===== src/rtl/deser_pkg.sv =====
// Shared definitions for the serial word collector.
//   state_e : collector FSM encoding (IDLE = no word in progress, COLLECT = partial word held)
//   cnt_w() : bit-count register width for a given word width
package deser_pkg;

  typedef enum logic {
    IDLE    = 1'b0,
    COLLECT = 1'b1
  } state_e;

  // cnt only has to reach WIDTH-1, so clog2(WIDTH) bits are enough; keep at least 1.
  function automatic int cnt_w(input int width);
    return (width <= 2) ? 1 : $clog2(width);
  endfunction

endpackage


===== src/rtl/deser_shreg.sv =====
// WIDTH-bit right-shifting register; new bits enter at the MSB so that after
// WIDTH shifts the first bit received sits in bit 0.
// Ports:
//   i_clk     : clock, rising edge
//   i_clr     : synchronous clear (has priority over shift)
//   i_shift   : shift enable
//   i_bit     : bit shifted in at the MSB
//   o_shifted : register contents as they will be after a shift of i_bit
//               (lets the owner capture a completed word on the same edge)
module deser_shreg #(
  parameter int WIDTH = 4
) (
  input  logic             i_clk,
  input  logic             i_clr,
  input  logic             i_shift,
  input  logic             i_bit,
  output logic [WIDTH-1:0] o_shifted
);

  logic [WIDTH-1:0] r_sr;
  logic [WIDTH-1:0] w_shifted;

  assign w_shifted = {i_bit, r_sr[WIDTH-1:1]};
  assign o_shifted = w_shifted;

  always_ff @(posedge i_clk) begin
    if (i_clr) begin
      r_sr <= '0;
    end else if (i_shift) begin
      r_sr <= w_shifted;
    end
  end

endmodule


===== src/rtl/serial_word_collector.sv =====
// Collects the LSB-first bit stream of the bit-serial inverter into WIDTH-bit
// words and offers them on a valid/ready port with a one-entry output buffer.
// Ports:
//   t_clk    : clock, rising edge
//   r        : synchronous active-high reset
//   s_bit    : serial data bit, LSB first
//   s_valid  : s_bit valid this cycle
//   s_first  : s_bit is bit 0 of a new word (qualified by s_valid)
//   m_data   : assembled word, stable while m_valid=1
//   m_valid  : m_data holds an unconsumed word
//   m_ready  : consumer accepts m_data when m_valid && m_ready
//   busy     : a word is partially collected
//   frm_err  : 1-cycle pulse, framing error (restart mid-word or stray bit in IDLE)
//   ovf      : 1-cycle pulse, completed word dropped because the buffer was full
//   drop_cnt : (only with DESER_DROP_CNT_EN) saturating count of ovf pulses
// Build option: define DESER_DROP_CNT_EN to add the drop_cnt port and counter.
module serial_word_collector
  import deser_pkg::*;
#(
  parameter int WIDTH = 4
) (
  input  logic             t_clk,
  input  logic             r,
  input  logic             s_bit,
  input  logic             s_valid,
  input  logic             s_first,
  output logic [WIDTH-1:0] m_data,
  output logic             m_valid,
  input  logic             m_ready,
  output logic             busy,
  output logic             frm_err,
  output logic             ovf
`ifdef DESER_DROP_CNT_EN
  ,output logic [7:0]      drop_cnt
`endif
);

  localparam int CNT_W = cnt_w(WIDTH);

  if (WIDTH < 2 || WIDTH > 32) begin : g_bad_width
    $error("serial_word_collector: WIDTH must be in 2..32");
  end

  state_e           r_state;
  state_e           w_state_nxt;
  logic [CNT_W-1:0] r_cnt;
  logic [CNT_W-1:0] w_cnt_nxt;
  logic             w_shift;
  logic             w_done;
  logic             w_frm_err;
  logic             w_load;
  logic             w_drop;
  logic [WIDTH-1:0] w_word;
  logic [WIDTH-1:0] r_m_data;
  logic             r_m_valid;
  logic             r_frm_err;
  logic             r_ovf;

  deser_shreg #(
    .WIDTH(WIDTH)
  ) u_shreg (
    .i_clk    (t_clk),
    .i_clr    (r),
    .i_shift  (w_shift),
    .i_bit    (s_bit),
    .o_shifted(w_word)
  );

  always_ff @(posedge t_clk) begin
    if (r) begin
      r_state <= IDLE;
      r_cnt   <= '0;
    end else begin
      r_state <= w_state_nxt;
      r_cnt   <= w_cnt_nxt;
    end
  end

  always_comb begin
    w_state_nxt = r_state;
    w_cnt_nxt   = r_cnt;
    w_shift     = 1'b0;
    w_done      = 1'b0;
    w_frm_err   = 1'b0;
    if (s_valid) begin
      if (s_first) begin
        // A restart mid-word drops the partial word; the stale shift-register
        // bits are pushed out by the WIDTH shifts of the new word.
        w_shift     = 1'b1;
        w_cnt_nxt   = CNT_W'(1);
        w_state_nxt = COLLECT;
        w_frm_err   = (r_state == COLLECT);
      end else if (r_state == IDLE) begin
        w_frm_err = 1'b1;
      end else begin
        w_shift = 1'b1;
        if (r_cnt == CNT_W'(WIDTH - 1)) begin
          w_done      = 1'b1;
          w_cnt_nxt   = '0;
          w_state_nxt = IDLE;
        end else begin
          w_cnt_nxt = r_cnt + CNT_W'(1);
        end
      end
    end
  end

  // The buffer accepts a completed word when empty or being drained this cycle.
  assign w_load = w_done && (!r_m_valid || m_ready);
  assign w_drop = w_done && r_m_valid && !m_ready;

  always_ff @(posedge t_clk) begin
    if (r) begin
      r_m_data  <= '0;
      r_m_valid <= 1'b0;
      r_frm_err <= 1'b0;
      r_ovf     <= 1'b0;
    end else begin
      r_frm_err <= w_frm_err;
      r_ovf     <= w_drop;
      if (w_load) begin
        r_m_data  <= w_word;
        r_m_valid <= 1'b1;
      end else if (r_m_valid && m_ready) begin
        r_m_valid <= 1'b0;
      end
    end
  end

`ifdef DESER_DROP_CNT_EN
  logic [7:0] r_drop_cnt;

  always_ff @(posedge t_clk) begin
    if (r) begin
      r_drop_cnt <= '0;
    end else if (r_ovf && (r_drop_cnt != 8'hFF)) begin
      r_drop_cnt <= r_drop_cnt + 8'd1;
    end
  end

  assign drop_cnt = r_drop_cnt;
`endif

  assign m_data  = r_m_data;
  assign m_valid = r_m_valid;
  assign busy    = (r_state == COLLECT);
  assign frm_err = r_frm_err;
  assign ovf     = r_ovf;

endmodule


===== config.mk =====
export PLATFORM = ihp-sg13g2
export DESIGN_NAME = serial_word_collector
export DESIGN_NICKNAME = d
export VERILOG_FILES = /design/src/rtl/deser_pkg.sv /design/src/rtl/deser_shreg.sv /design/src/rtl/serial_word_collector.sv
export SDC_FILE = /design/constraint.sdc
export NUM_CORES = 1
export LEC_CHECK = 0
export ABC_AREA = 0
export BUFFER_PORTS_ARGS = -buffer_cell sg13g2_buf_2
export CAP_MARGIN = 20
export CELL_PAD_IN_SITES_DETAIL_PLACEMENT = 0
export CELL_PAD_IN_SITES_GLOBAL_PLACEMENT = 1
export CORE_AREA = 25 25 88 91
export CTS_CLUSTER_DIAMETER = 60
export CTS_CLUSTER_SIZE = 7
export DETAILED_ROUTE_END_ITERATION = 10
export DIE_AREA = 0 0 113 116
export PLACE_DENSITY = 0.68
export SLEW_MARGIN = 20
export SYNTH_ARGS = -nofsm -noshare
export SYNTH_HDL_FRONTEND = slang
export SYNTH_SLANG_ARGS = --single-unit

===== constraint.sdc =====
create_clock -name t_clk -period 0.8 [get_ports t_clk]
set_clock_uncertainty 0.05 [all_clocks]
set_input_delay 0 -clock t_clk [delete_from_list [all_inputs] [get_ports t_clk]]
set_output_delay 0 -clock t_clk [all_outputs]
set_load 0.05 [all_outputs]

Yosys cells after proc, flatten, opt, wreduce, memory -nomap -nowiden. Index checks and enable logic that the tools add are counted.

Register bits: 14. Latch bits: 0. Memory bits (writable): 0. ROM bits: 0. Input port bits: 6. Output and inout bits: 8. Memories kept: 0.

$add $sub $neg: 1. Multipliers: 0. Div/mod/pow operators: 0. $lt $le $gt $ge: 0. Equality and inequality tests: 1. Shift-type cells: 0. Muxes and demuxes: 17. Bitwise gates (word level): 1. Reductions and logical operators: 11.

Operator list (number): $mux W1 (14); $mux W2 (3); $logic_and A1 B1 Y1 (4); $reduce_bool A2 Y1 (2); $add A2 B1 Y2 const B (1); $eq A2 B2 Y1 const B (1); $logic_not A1 Y1 (2); $reduce_and A2 Y1 (1); $reduce_or A2 Y1 (1); $logic_or A1 B1 Y1 (1); $not A1 Y1 (1).

Logic depth before layout (Yosys ltp). Gate-level depths: netlist (run 1).

Depth in word-level cells: 7. Mapped depth: 4. Gate-level depth less buffers: 3.

By module. Synthesis (run 1) repeated with hierarchy kept, for this count alone.

Cell total of the unflattened synthesis: 60. Area, all modules: 1110.4 µm².

By module, submodules not included: serial_word_collector (times used 1, cells each 46, area each 872.7 µm², sequential area each 489.9 µm²); deser_shreg (times used 1, cells each 14, area each 237.7 µm², sequential area each 147.0 µm²).

Least setup slack after synthesis (run 1). Ideal clock, no wire load.

Path type: reg-to-reg. From: register r_state, in the netlist busy. To: register r_m_data[0], in the netlist m_data[0]. Library setup time: 0.122 ns. Data arrival time: 0.950 ns. Slack: -0.322 ns. Stages on the path, launching flop included: 5. Buffers on the path: 1. Period minus slack after synthesis: 1.122 ns. Cell sequence: dfrbpq_1 -> nor2b_2 -> and4_1 -> buf_8 -> mux2_1.

Cells in the longest elaborated chain, start to end: 4.

RTL lines: start: declaration (RTL line serial_word_collector.sv:44) `state_e r_state;`; start signal: assignment (RTL line serial_word_collector.sv:74) `r_state <= w_state_nxt;`; $mux W1 (RTL line serial_word_collector.sv:93) `end else if (r_state == IDLE) begin`; $mux W1 (RTL line serial_word_collector.sv:86) `if (s_first) begin`; $mux W1 (RTL line serial_word_collector.sv:85) `if (s_valid) begin`; $logic_and A1 B1 Y1 (RTL line serial_word_collector.sv:109) `assign w_load = w_done && (!r_m_valid || m_ready);`; end signal: assignment (RTL line serial_word_collector.sv:122) `r_m_data <= w_word;`; end: declaration (RTL line serial_word_collector.sv:54) `logic [WIDTH-1:0] r_m_data;`.

Every way passes these cells. A chain may end at the register's enable or synchronous reset.

Worst setup path in the final report (run 1). Same ends and word-level chain as after synthesis.

==> results of run 1 <==
worst reg2reg max path: stages (launching register included):
cell,delay (ns)
dfrbpq_2,0.21
nor2b_2,0.11
and4_2,0.21
mux2_1,0.17
cell usage after synthesis, drive strengths merged (2+ instances only):
cell type,instances,area (µm²)
mux2,7,127
a21oi,3,27.2
nand3,2,18.1
buf,3,38.1
inv,2,10.9
o21ai,2,18.1
nor2b,13,122
dfrbpq,13,637
metrics by stage:
| stage | instance area [µm²] | util |
|---|---|---|
| finish | 1410 | 0.352 |
| global route | 1410 | 0.352 |
| CTS | 1410 | 0.351 |
| detailed placement | 1360 | 0.338 |
| global placement | 1360 | 0.338 |
| floorplan | 1190 | - |
cells by family (layout without fill, tap and decap cells):
family / after synthesis / in the layout / synth area share
and+or+nand+nor: 22 / 22 / 0.192
DFF: 13 / 13 / 0.577
AOI/OAI and AO/OA: 7 / 7 / 0.0641
muxes: 7 / 7 / 0.115
buffers and inverters: 5 / 31 / 0.0444
other: 1 / 13 / 0.00658
worst paths after layout:
path            from         to  slack [ns]
min reg2reg  m_valid        ovf        0.34
max reg2reg     busy  m_data[0]       -0.06
max             busy  m_data[0]       -0.06
min          s_first       busy        0.01
sequential cells by signal, indices dropped and copies added (netlist names):
signal	flops
m_data	4
ovf	1
frm_err	1
m_valid	1
busy	1
r_cnt	2
u_shreg.r_sr	3
repair_timing:
action,in CTS,in global routing
endpoints found under the setup margin,8,11
hold buffers,1,0
pin swaps,1,1
gates cloned,0,0
endpoints found under the hold margin,2,0
setup buffers,0,0
resized for setup,1,1
final cells by class:
type                       count  area [µm²]  share of cell area
inverter                       2        10.9             0.00770
tie                           13        94.3              0.0668
sequential                    13         639               0.452
multi-input combinational     36         419               0.297
clock buffer                   3        27.2              0.0193
timing repair buffer          25         218               0.154
clock inverter                 1        5.44             0.00385
routing by layer:
| metal | up-vias | share of wire |
|---|---|---|
| Metal5 | - | 0 |
| Metal1 | 259 | - |
| Metal4 | 0 | 0.020 |
| Metal3 | 5 | 0.38 |
| Metal2 | 196 | 0.60 |
power groups by stage:
stage	sequential (µW)	clock (µW)	combinational, µW
2_1_floorplan	921	0	42.0
3_3_place_gp	910	0	86.3
3_5_place_dp	910	0	86.3
4_1_cts	890	220	89.4
5_1_grt	890	239	100
6_report	892	204	89.5
==> qor.csv, run 1 <==
metric,value,unit
largest net degree at the start of global routing,9,
Critical Path RT,0.81,ns
Psw,177,µW
CP Launch Type,flop,
WL final,1740,µm
DR iter-0 viols,20,
Clock Latency Late Sink,0.17,ns
final setup violation count,9,
Via density,4.95,
final hold vios,0,
num rows,17,
Starting Density,0.275,
Slew Limit Headroom,0.946,
fillers,282,
"commonest non-fill, non-tap cell in the layout",buf_2,
register area share after synthesis,0.577,
fin nets,100,
Final ANT Viol Nets,0,
Syn-to-layout area delta,28.1,%
MaxCap Viol Count,0,
crit path DAT,0.87,ns
failing checks,setup timing,
Mapped Cells,55,
core area,4010,µm²
die footprint,13100,µm²
clock root buffer,buf_2,
max-slew violation count,0,
post-DP HPWL,1450,µm
total number of vias,460,
CTS sink cnt,13,
final non-filler cell total,93,
global-route usage over all layers,0.0196,
vias in the first global route,493,
die height,116,µm
initial antenna violation count,0,
synthesized flop and latch total,13,
switching fraction of total power,0.149,
final hold slack,0.0132,ns
Metal2 usage,0.0552,
Crit path max-delay family,simple AND/OR/NAND/NOR gates,
Max clock buf depth,2,
first-pass GRT wire length,2850,µm
leakage,0.163,µW
CP Depth,3,
dpl ws,-0.0599,ns
fin crit period,0.860,ns
Well Taps,0,
DR WL Metal4,35,µm
setup TNS,-0.400,ns
wire length on Metal2,1050,µm
CP Cell Sequence,nor2b_2 -> and4_2 -> mux2_1,
final worst slack,-0.0602,ns
Metal3 WL post-DR,662,µm
hold crit path type,primary input to flop,
grt peak-use layer,Metal2,
crit path kind,flop to flop,
RSZ-0062 raised after global routing,true,
most frequent cells in the layout,"18 x buf_2, 13 x tiehi, 12 x nor2b_1, 12 x dfrbpq_1, 9 x buf_1",
power density over the cells,839,nW/µm²
Pre-antenna DRT Iters,4,
Yosys cell types,20,
WHS Path Cells,3,
I/O Buffers,13,
Synth Cell Area,1100,µm²
H-tree depth,1,
ANT cells,0,
GP Congestion,0.493,
Die W,113,µm
CP max stage cell,dfrbpq_2,
CTS tree,done,
Synth warnings,1,
period utilization,1.08,
CP Buf/Inv Count,0,
DRC Markers,0,
Metal3 Usage GRT,0.0263,
# IOs,14,
CP max FO,4,
Int Pwr,1010,µW
Metal4 Usage GRT,0,
Seq pwr share,0.752,
placed cells,88,
maximum clock rate,1160,MHz
Least-Margin Pin Slew,0.136,ns
total power,1190,µW
status,"complete, but fails checks",
dominant synthesized flop cell,dfrbpq_1,
CTS clock-pin slew for the worst setup and hold paths,0.07,ns
syn avg cell area,20.1,µm²
Max stage delay on crit path,0.21,ns
worst vdd ir,2420,µV
grt ovf,0,
wire length per cell,18.8,µm
cts bufs inserted,3,
clock share of power,0.172,
fraction of layout cells with a size suffix above 1,0.237,
max-fanout violation count,0,
Combinational Power Share,0.075,
CP endpoint kind,flop,
R2R depth,3,
Note: power is estimated with default switching activity, not from simulation.
==> run 2, diff against run 1 <==
- CORE_AREA: 25 25 88 91 -> 18 18 81 84
- DIE_AREA: 0 0 113 116 -> 0 0 99 102
==> qor.csv, run 2 (synthesis results as in run 1) <==
metric,value,unit,change
clock root buffer,buf_2,,
initial antenna violation count,0,,unchanged
DR iter-0 viols,36,,+80%
fraction of layout cells with a size suffix above 1,0.250,,+0.0134
grt ovf,0,,unchanged
Reg2Reg Capture Point,m_data[1],,
core area,4010,µm²,unchanged
# IOs,14,,unchanged
Largest register FFs,4,,unchanged
most frequent cells in the layout,"20 x buf_2, 13 x tiehi, 12 x nor2b_1, 12 x dfrbpq_1, 10 x buf_1",,
fin nets,103,,+3.0%
multi-input logic area,417,µm²,-0.43%
Least-Margin Pin Slew,0.134,ns,-0.00198 ns
worst vdd ir,3430,µV,+42%
ANT cells,0,,unchanged
CTS sink cnt,13,,unchanged
failing checks,setup timing,,
Critical Path RT,0.81,ns,about the same
status,"complete, but fails checks",,
CP max stage cell,dfrbpq_2,,
wire length per cell,17.8,µm,-5.0%
largest net degree at the start of global routing,9,,unchanged
Well Taps,0,,unchanged
Max stage delay on crit path,0.21,ns,about the same
die height,102,µm,-12%
GP Congestion,0.436,,-12%
CP Depth,3,,unchanged
CP endpoint kind,flop,,
CTS clock-pin slew for the worst setup and hold paths,0.07,ns,about the same
num rows,17,,unchanged
die footprint,10100,µm²,-23%
CP max FO,4,,unchanged
Die W,99,µm,-12%
Slew Limit Headroom,0.947,,about the same
CTS tree,done,,
final worst slack,-0.0570,ns,+0.00325 ns
R2R Path Start,busy,,
FF/Latch Area,639,µm²,unchanged
WL final,1710,µm,-1.9%
RSZ-0062 raised after global routing,true,,
CP Launch Type,flop,,
crit path kind,flop to flop,,
max-slew violation count,0,,unchanged
cts bufs inserted,3,,unchanged
"commonest non-fill, non-tap cell in the layout",buf_2,,
Max clock buf depth,2,,unchanged
CP Buf/Inv Count,0,,unchanged
final core utilization,0.358,,+0.00588
maximum clock rate,1170,MHz,+0.38%
Starting Density,0.275,,unchanged
Pre-antenna DRT Iters,3,,-1
min-delay src,s_first,,
I/O Buffers,13,,unchanged
hold crit path type,primary input to flop,,
max-fanout violation count,0,,unchanged
MaxCap Viol Count,0,,unchanged
power density over the cells,828,nW/µm²,-1.3%
Final ANT Viol Nets,0,,unchanged
CP Cell Sequence,nor2b_2 -> and4_2 -> mux2_1,,
dpl cell area,1360,µm²,unchanged
H-tree depth,1,,unchanged
first-pass GRT wire length,2660,µm,-6.6%
Crit path max-delay family,simple AND/OR/NAND/NOR gates,,
Syn-to-layout area delta,30.3,%,
total number of vias,475,,+3.3%
DRC Markers,0,,unchanged
crit path DAT,0.87,ns,about the same
cell area after layout,1440,µm²,+1.7%
period utilization,1.07,,-0.00406
vias in the first global route,492,,-0.20%
fin crit period,0.857,ns,-0.00325 ns
r2r setup slk,-0.06,ns,about the same
WHS Path Cells,3,,unchanged
final non-filler cell total,96,,+3.2%
leakage,0.166,µW,+1.5%
global-route usage over all layers,0.0254,,+0.00580
Via density,4.95,,about the same
R2R depth,3,,unchanged
fillers,265,,-6.0%
final hold vios,0,,unchanged
Clock Latency Late Sink,0.17,ns,about the same
final setup violation count,9,,unchanged
Worst Hold Path EP,frm_err,,
post-DP HPWL,1350,µm,-6.7%
placed cells,88,,unchanged
==> run 2: worst register-to-register path, stage by stage, from the launching register on <==
cell,delay (ns)
dfrbpq_2,0.21
nor2b_2,0.11
and4_2,0.21
mux2_1,0.17
==> run 2: how the worst max path moves through the flow <==
stage	from	endpoint	slack (ns)
final	busy	m_data[1]	-0.06
after global routing	busy	m_data[1]	-0.1
after CTS	busy	m_data[1]	-0.06
after detailed placement	busy	m_data[1]	-0.06
after global placement	busy	m_data[2]	-0.05
after floorplan	busy	m_data[0]	-0.19
==> run 2: layout make-up <==
type,instances,area share
clock buffers,3,0.0189
clock inverters,1,0.00379
flip-flops and latches,13,0.444
inverters,2,0.00758
multi-input cells,36,0.290
repair buffers,28,0.169
tie cells,13,0.0657
==> run 2: layer usage <==
| metal | share of wire | vias to the layer above | wire length [µm] | track usage |
|---|---|---|---|---|
| Metal1 | - | 265 | - | - |
| Metal2 | 0.63 | 206 | 1080 | 0.0729 |
| Metal3 | 0.36 | 4 | 614 | 0.0331 |
| Metal4 | 0.011 | 0 | 18 | 0 |
| Metal5 | 0 | - | 0 | 0 |
==> run 2: timing repair <==
item,in CTS,in global routing
setup buffers,1,2
setup endpoints to repair,9,11
hold buffers,0,1
resized for setup,1,3
hold endpoints to repair,0,1
pin swaps,0,3
==> run 2: through the flow <==
| step | power, µW | setup WS, ns | setup TNS, ns | hold WS (ns) |
|---|---|---|---|---|
| final | 1190 | -0.0570 | -0.269 | 0.0227 |
| after CTS | 1200 | -0.0570 | -0.300 | 0.00683 |
| after detailed placement | 997 | -0.0559 | -0.216 | 0.201 |
| after floorplan | 963 | -0.192 | -1.09 | 0.0548 |
| after global placement | 996 | -0.0540 | -0.239 | 0.199 |
| after global routing | 1240 | -0.0974 | -0.669 | 0.0116 |
==> run 2: where the power goes <==
| group | switching, µW | internal, µW |
|---|---|---|
| combinational | 49.4 | 44.5 |
| sequential | 4.44 | 888 |
| clock | 124 | 79.0 |
| total | 178 | 1010 |
==> run 3, diff against run 2 <==
- CTS_CLUSTER_SIZE: 7 -> 5
- PLACE_DENSITY: 0.68 -> 0.6
==> qor.csv, run 3 (synthesis results as in run 1) <==
metric,value,unit,change
status,"complete, but fails checks",,
failing checks,setup timing,,
worst vdd ir,2500,µV,-27%
FF/Latch Area,639,µm²,unchanged
total number of vias,445,,-6.3%
largest net degree at the start of global routing,9,,unchanged
Max clock buf depth,2,,unchanged
max-slew violation count,0,,unchanged
max-fanout violation count,0,,unchanged
Largest register FFs,4,,unchanged
Final ANT Viol Nets,0,,unchanged
die height,102,µm,unchanged
CTS clock-pin slew for the worst setup and hold paths,0.08,ns,about the same
Clock Latency Late Sink,0.17,ns,about the same
DR iter-0 viols,13,,-64%
WL final,1640,µm,-3.9%
leakage,0.166,µW,about the same
most frequent cells in the layout,"18 x buf_2, 13 x tiehi, 12 x nor2b_1, 12 x dfrbpq_1, 8 x buf_1",,
Starting Density,0.275,,unchanged
dpl cell area,1360,µm²,+0.40%
CTS sink cnt,13,,unchanged
CP max FO,4,,unchanged
global-route usage over all layers,0.0248,,-0.000626
die footprint,10100,µm²,unchanged
CP Buf/Inv Count,0,,unchanged
fin crit period,0.834,ns,-0.0228 ns
grt ovf,0,,unchanged
# IOs,14,,unchanged
fillers,276,,+4.2%
Well Taps,0,,unchanged
CP Launch Type,flop,,
num rows,17,,unchanged
RSZ-0062 raised after global routing,true,,
Least-Margin Pin Slew,0.115,ns,-0.0192 ns
final core utilization,0.348,,-0.00995
period utilization,1.04,,-0.0285
final hold vios,0,,unchanged
final setup violation count,4,,-5
crit path DAT,0.86,ns,about the same
GP Congestion,0.471,,+8.2%
dpl ws,-0.0428,ns,+0.0131 ns
Metal3 WL post-DR,736,µm,+20%
power density over the cells,856,nW/µm²,+3.4%
hold crit path type,primary input to flop,,
post-DP HPWL,1350,µm,-0.59%
wire length per cell,17.9,µm,+0.32%
multi-input logic area,412,µm²,-1.3%
vias in the first global route,490,,-0.41%
fraction of layout cells with a size suffix above 1,0.239,,-0.0109
Via density,4.84,,-2.2%
clock root buffer,buf_2,,
maximum clock rate,1200,MHz,+2.7%
core area,4010,µm²,unchanged
Pre-antenna DRT Iters,3,,unchanged
Syn-to-layout area delta,26.6,%,
crit path kind,flop to flop,,
"commonest non-fill, non-tap cell in the layout",buf_2,,
Crit path max-delay family,simple AND/OR/NAND/NOR gates,,
CTS tree,done,,
cell area after layout,1400,µm²,-2.8%
CP endpoint kind,flop,,
cts bufs inserted,3,,unchanged
placed cells,88,,unchanged
first-pass GRT wire length,2650,µm,-0.56%
Critical Path RT,0.82,ns,about the same
DR WL Metal4,4,µm,-78%
Max stage delay on crit path,0.21,ns,about the same
I/O Buffers,13,,unchanged
Die W,99,µm,unchanged
wire length on Metal2,904,µm,-16%
Slew Limit Headroom,0.954,,+0.00767
H-tree depth,1,,unchanged
CP Cell Sequence,nor2b_2 -> and4_2 -> mux2_1,,
post-CTS setup buffer count,0,,-1
initial antenna violation count,0,,unchanged
final worst slack,-0.0342,ns,+0.0228 ns
final non-filler cell total,92,,-4.2%
ANT cells,0,,unchanged
MaxCap Viol Count,0,,unchanged
DRC Markers,0,,unchanged
total power,1200,µW,+0.48%
fin nets,99,,-3.9%
CP max stage cell,dfrbpq_2,,
==> run 3: area by class of cell <==
cell class	count	area share
clock buffers	3	0.0195
clock inverters	1	0.00390
inverters	2	0.00779
multi-input cells	36	0.295
flip-flops and latches	13	0.457
tie cells	13	0.0675
repair buffers	24	0.149
==> run 3: tightest hold or removal path, delay by kind of cell <==
| family | cells | cell delay, ns |
|---|---|---|
| compound gates | 1 | 0.09 |
| buf+inv | 1 | 0.08 |
| simple gates | 1 | 0.04 |
==> run 3: repair_timing <==
item,in CTS,in global routing
hold buffers,0,0
resized for setup,1,1
endpoints found under the setup margin,4,10
pin swaps,0,2
==> run 3: final timing paths <==
kind	cells after the start	end	slack (ns)	from
setup / recovery	3	m_data[2]	-0.03	busy
hold / removal	3	busy	0.01	s_first
setup reg to reg	3	m_data[2]	-0.03	busy
hold reg to reg	2	m_data[3]	0.35	m_data[3]
==> run 3: routing by layer <==
metal   vias up  part of all wire  global-route usage
Metal4        0            0.0024                   0
Metal5        -                 0                   0
Metal2      184              0.55              0.0592
Metal1      259                 -                   -
Metal3        2              0.45              0.0416
==> run 3: through the flow <==
step	hold slack [ns]	TNS, ns
4_1_cts	0.00893	-0.141
3_3_place_gp	0.197	-0.146
5_1_grt	0.0241	-0.371
2_1_floorplan	0.0548	-1.09
3_5_place_dp	0.200	-0.169
6_report	0.0139	-0.132
==> run 3: power by group <==
part	internal, µW	switching, µW
clock	79.5	140
combinational	39.8	46.9
sequential	886	4.00
total	1000	191
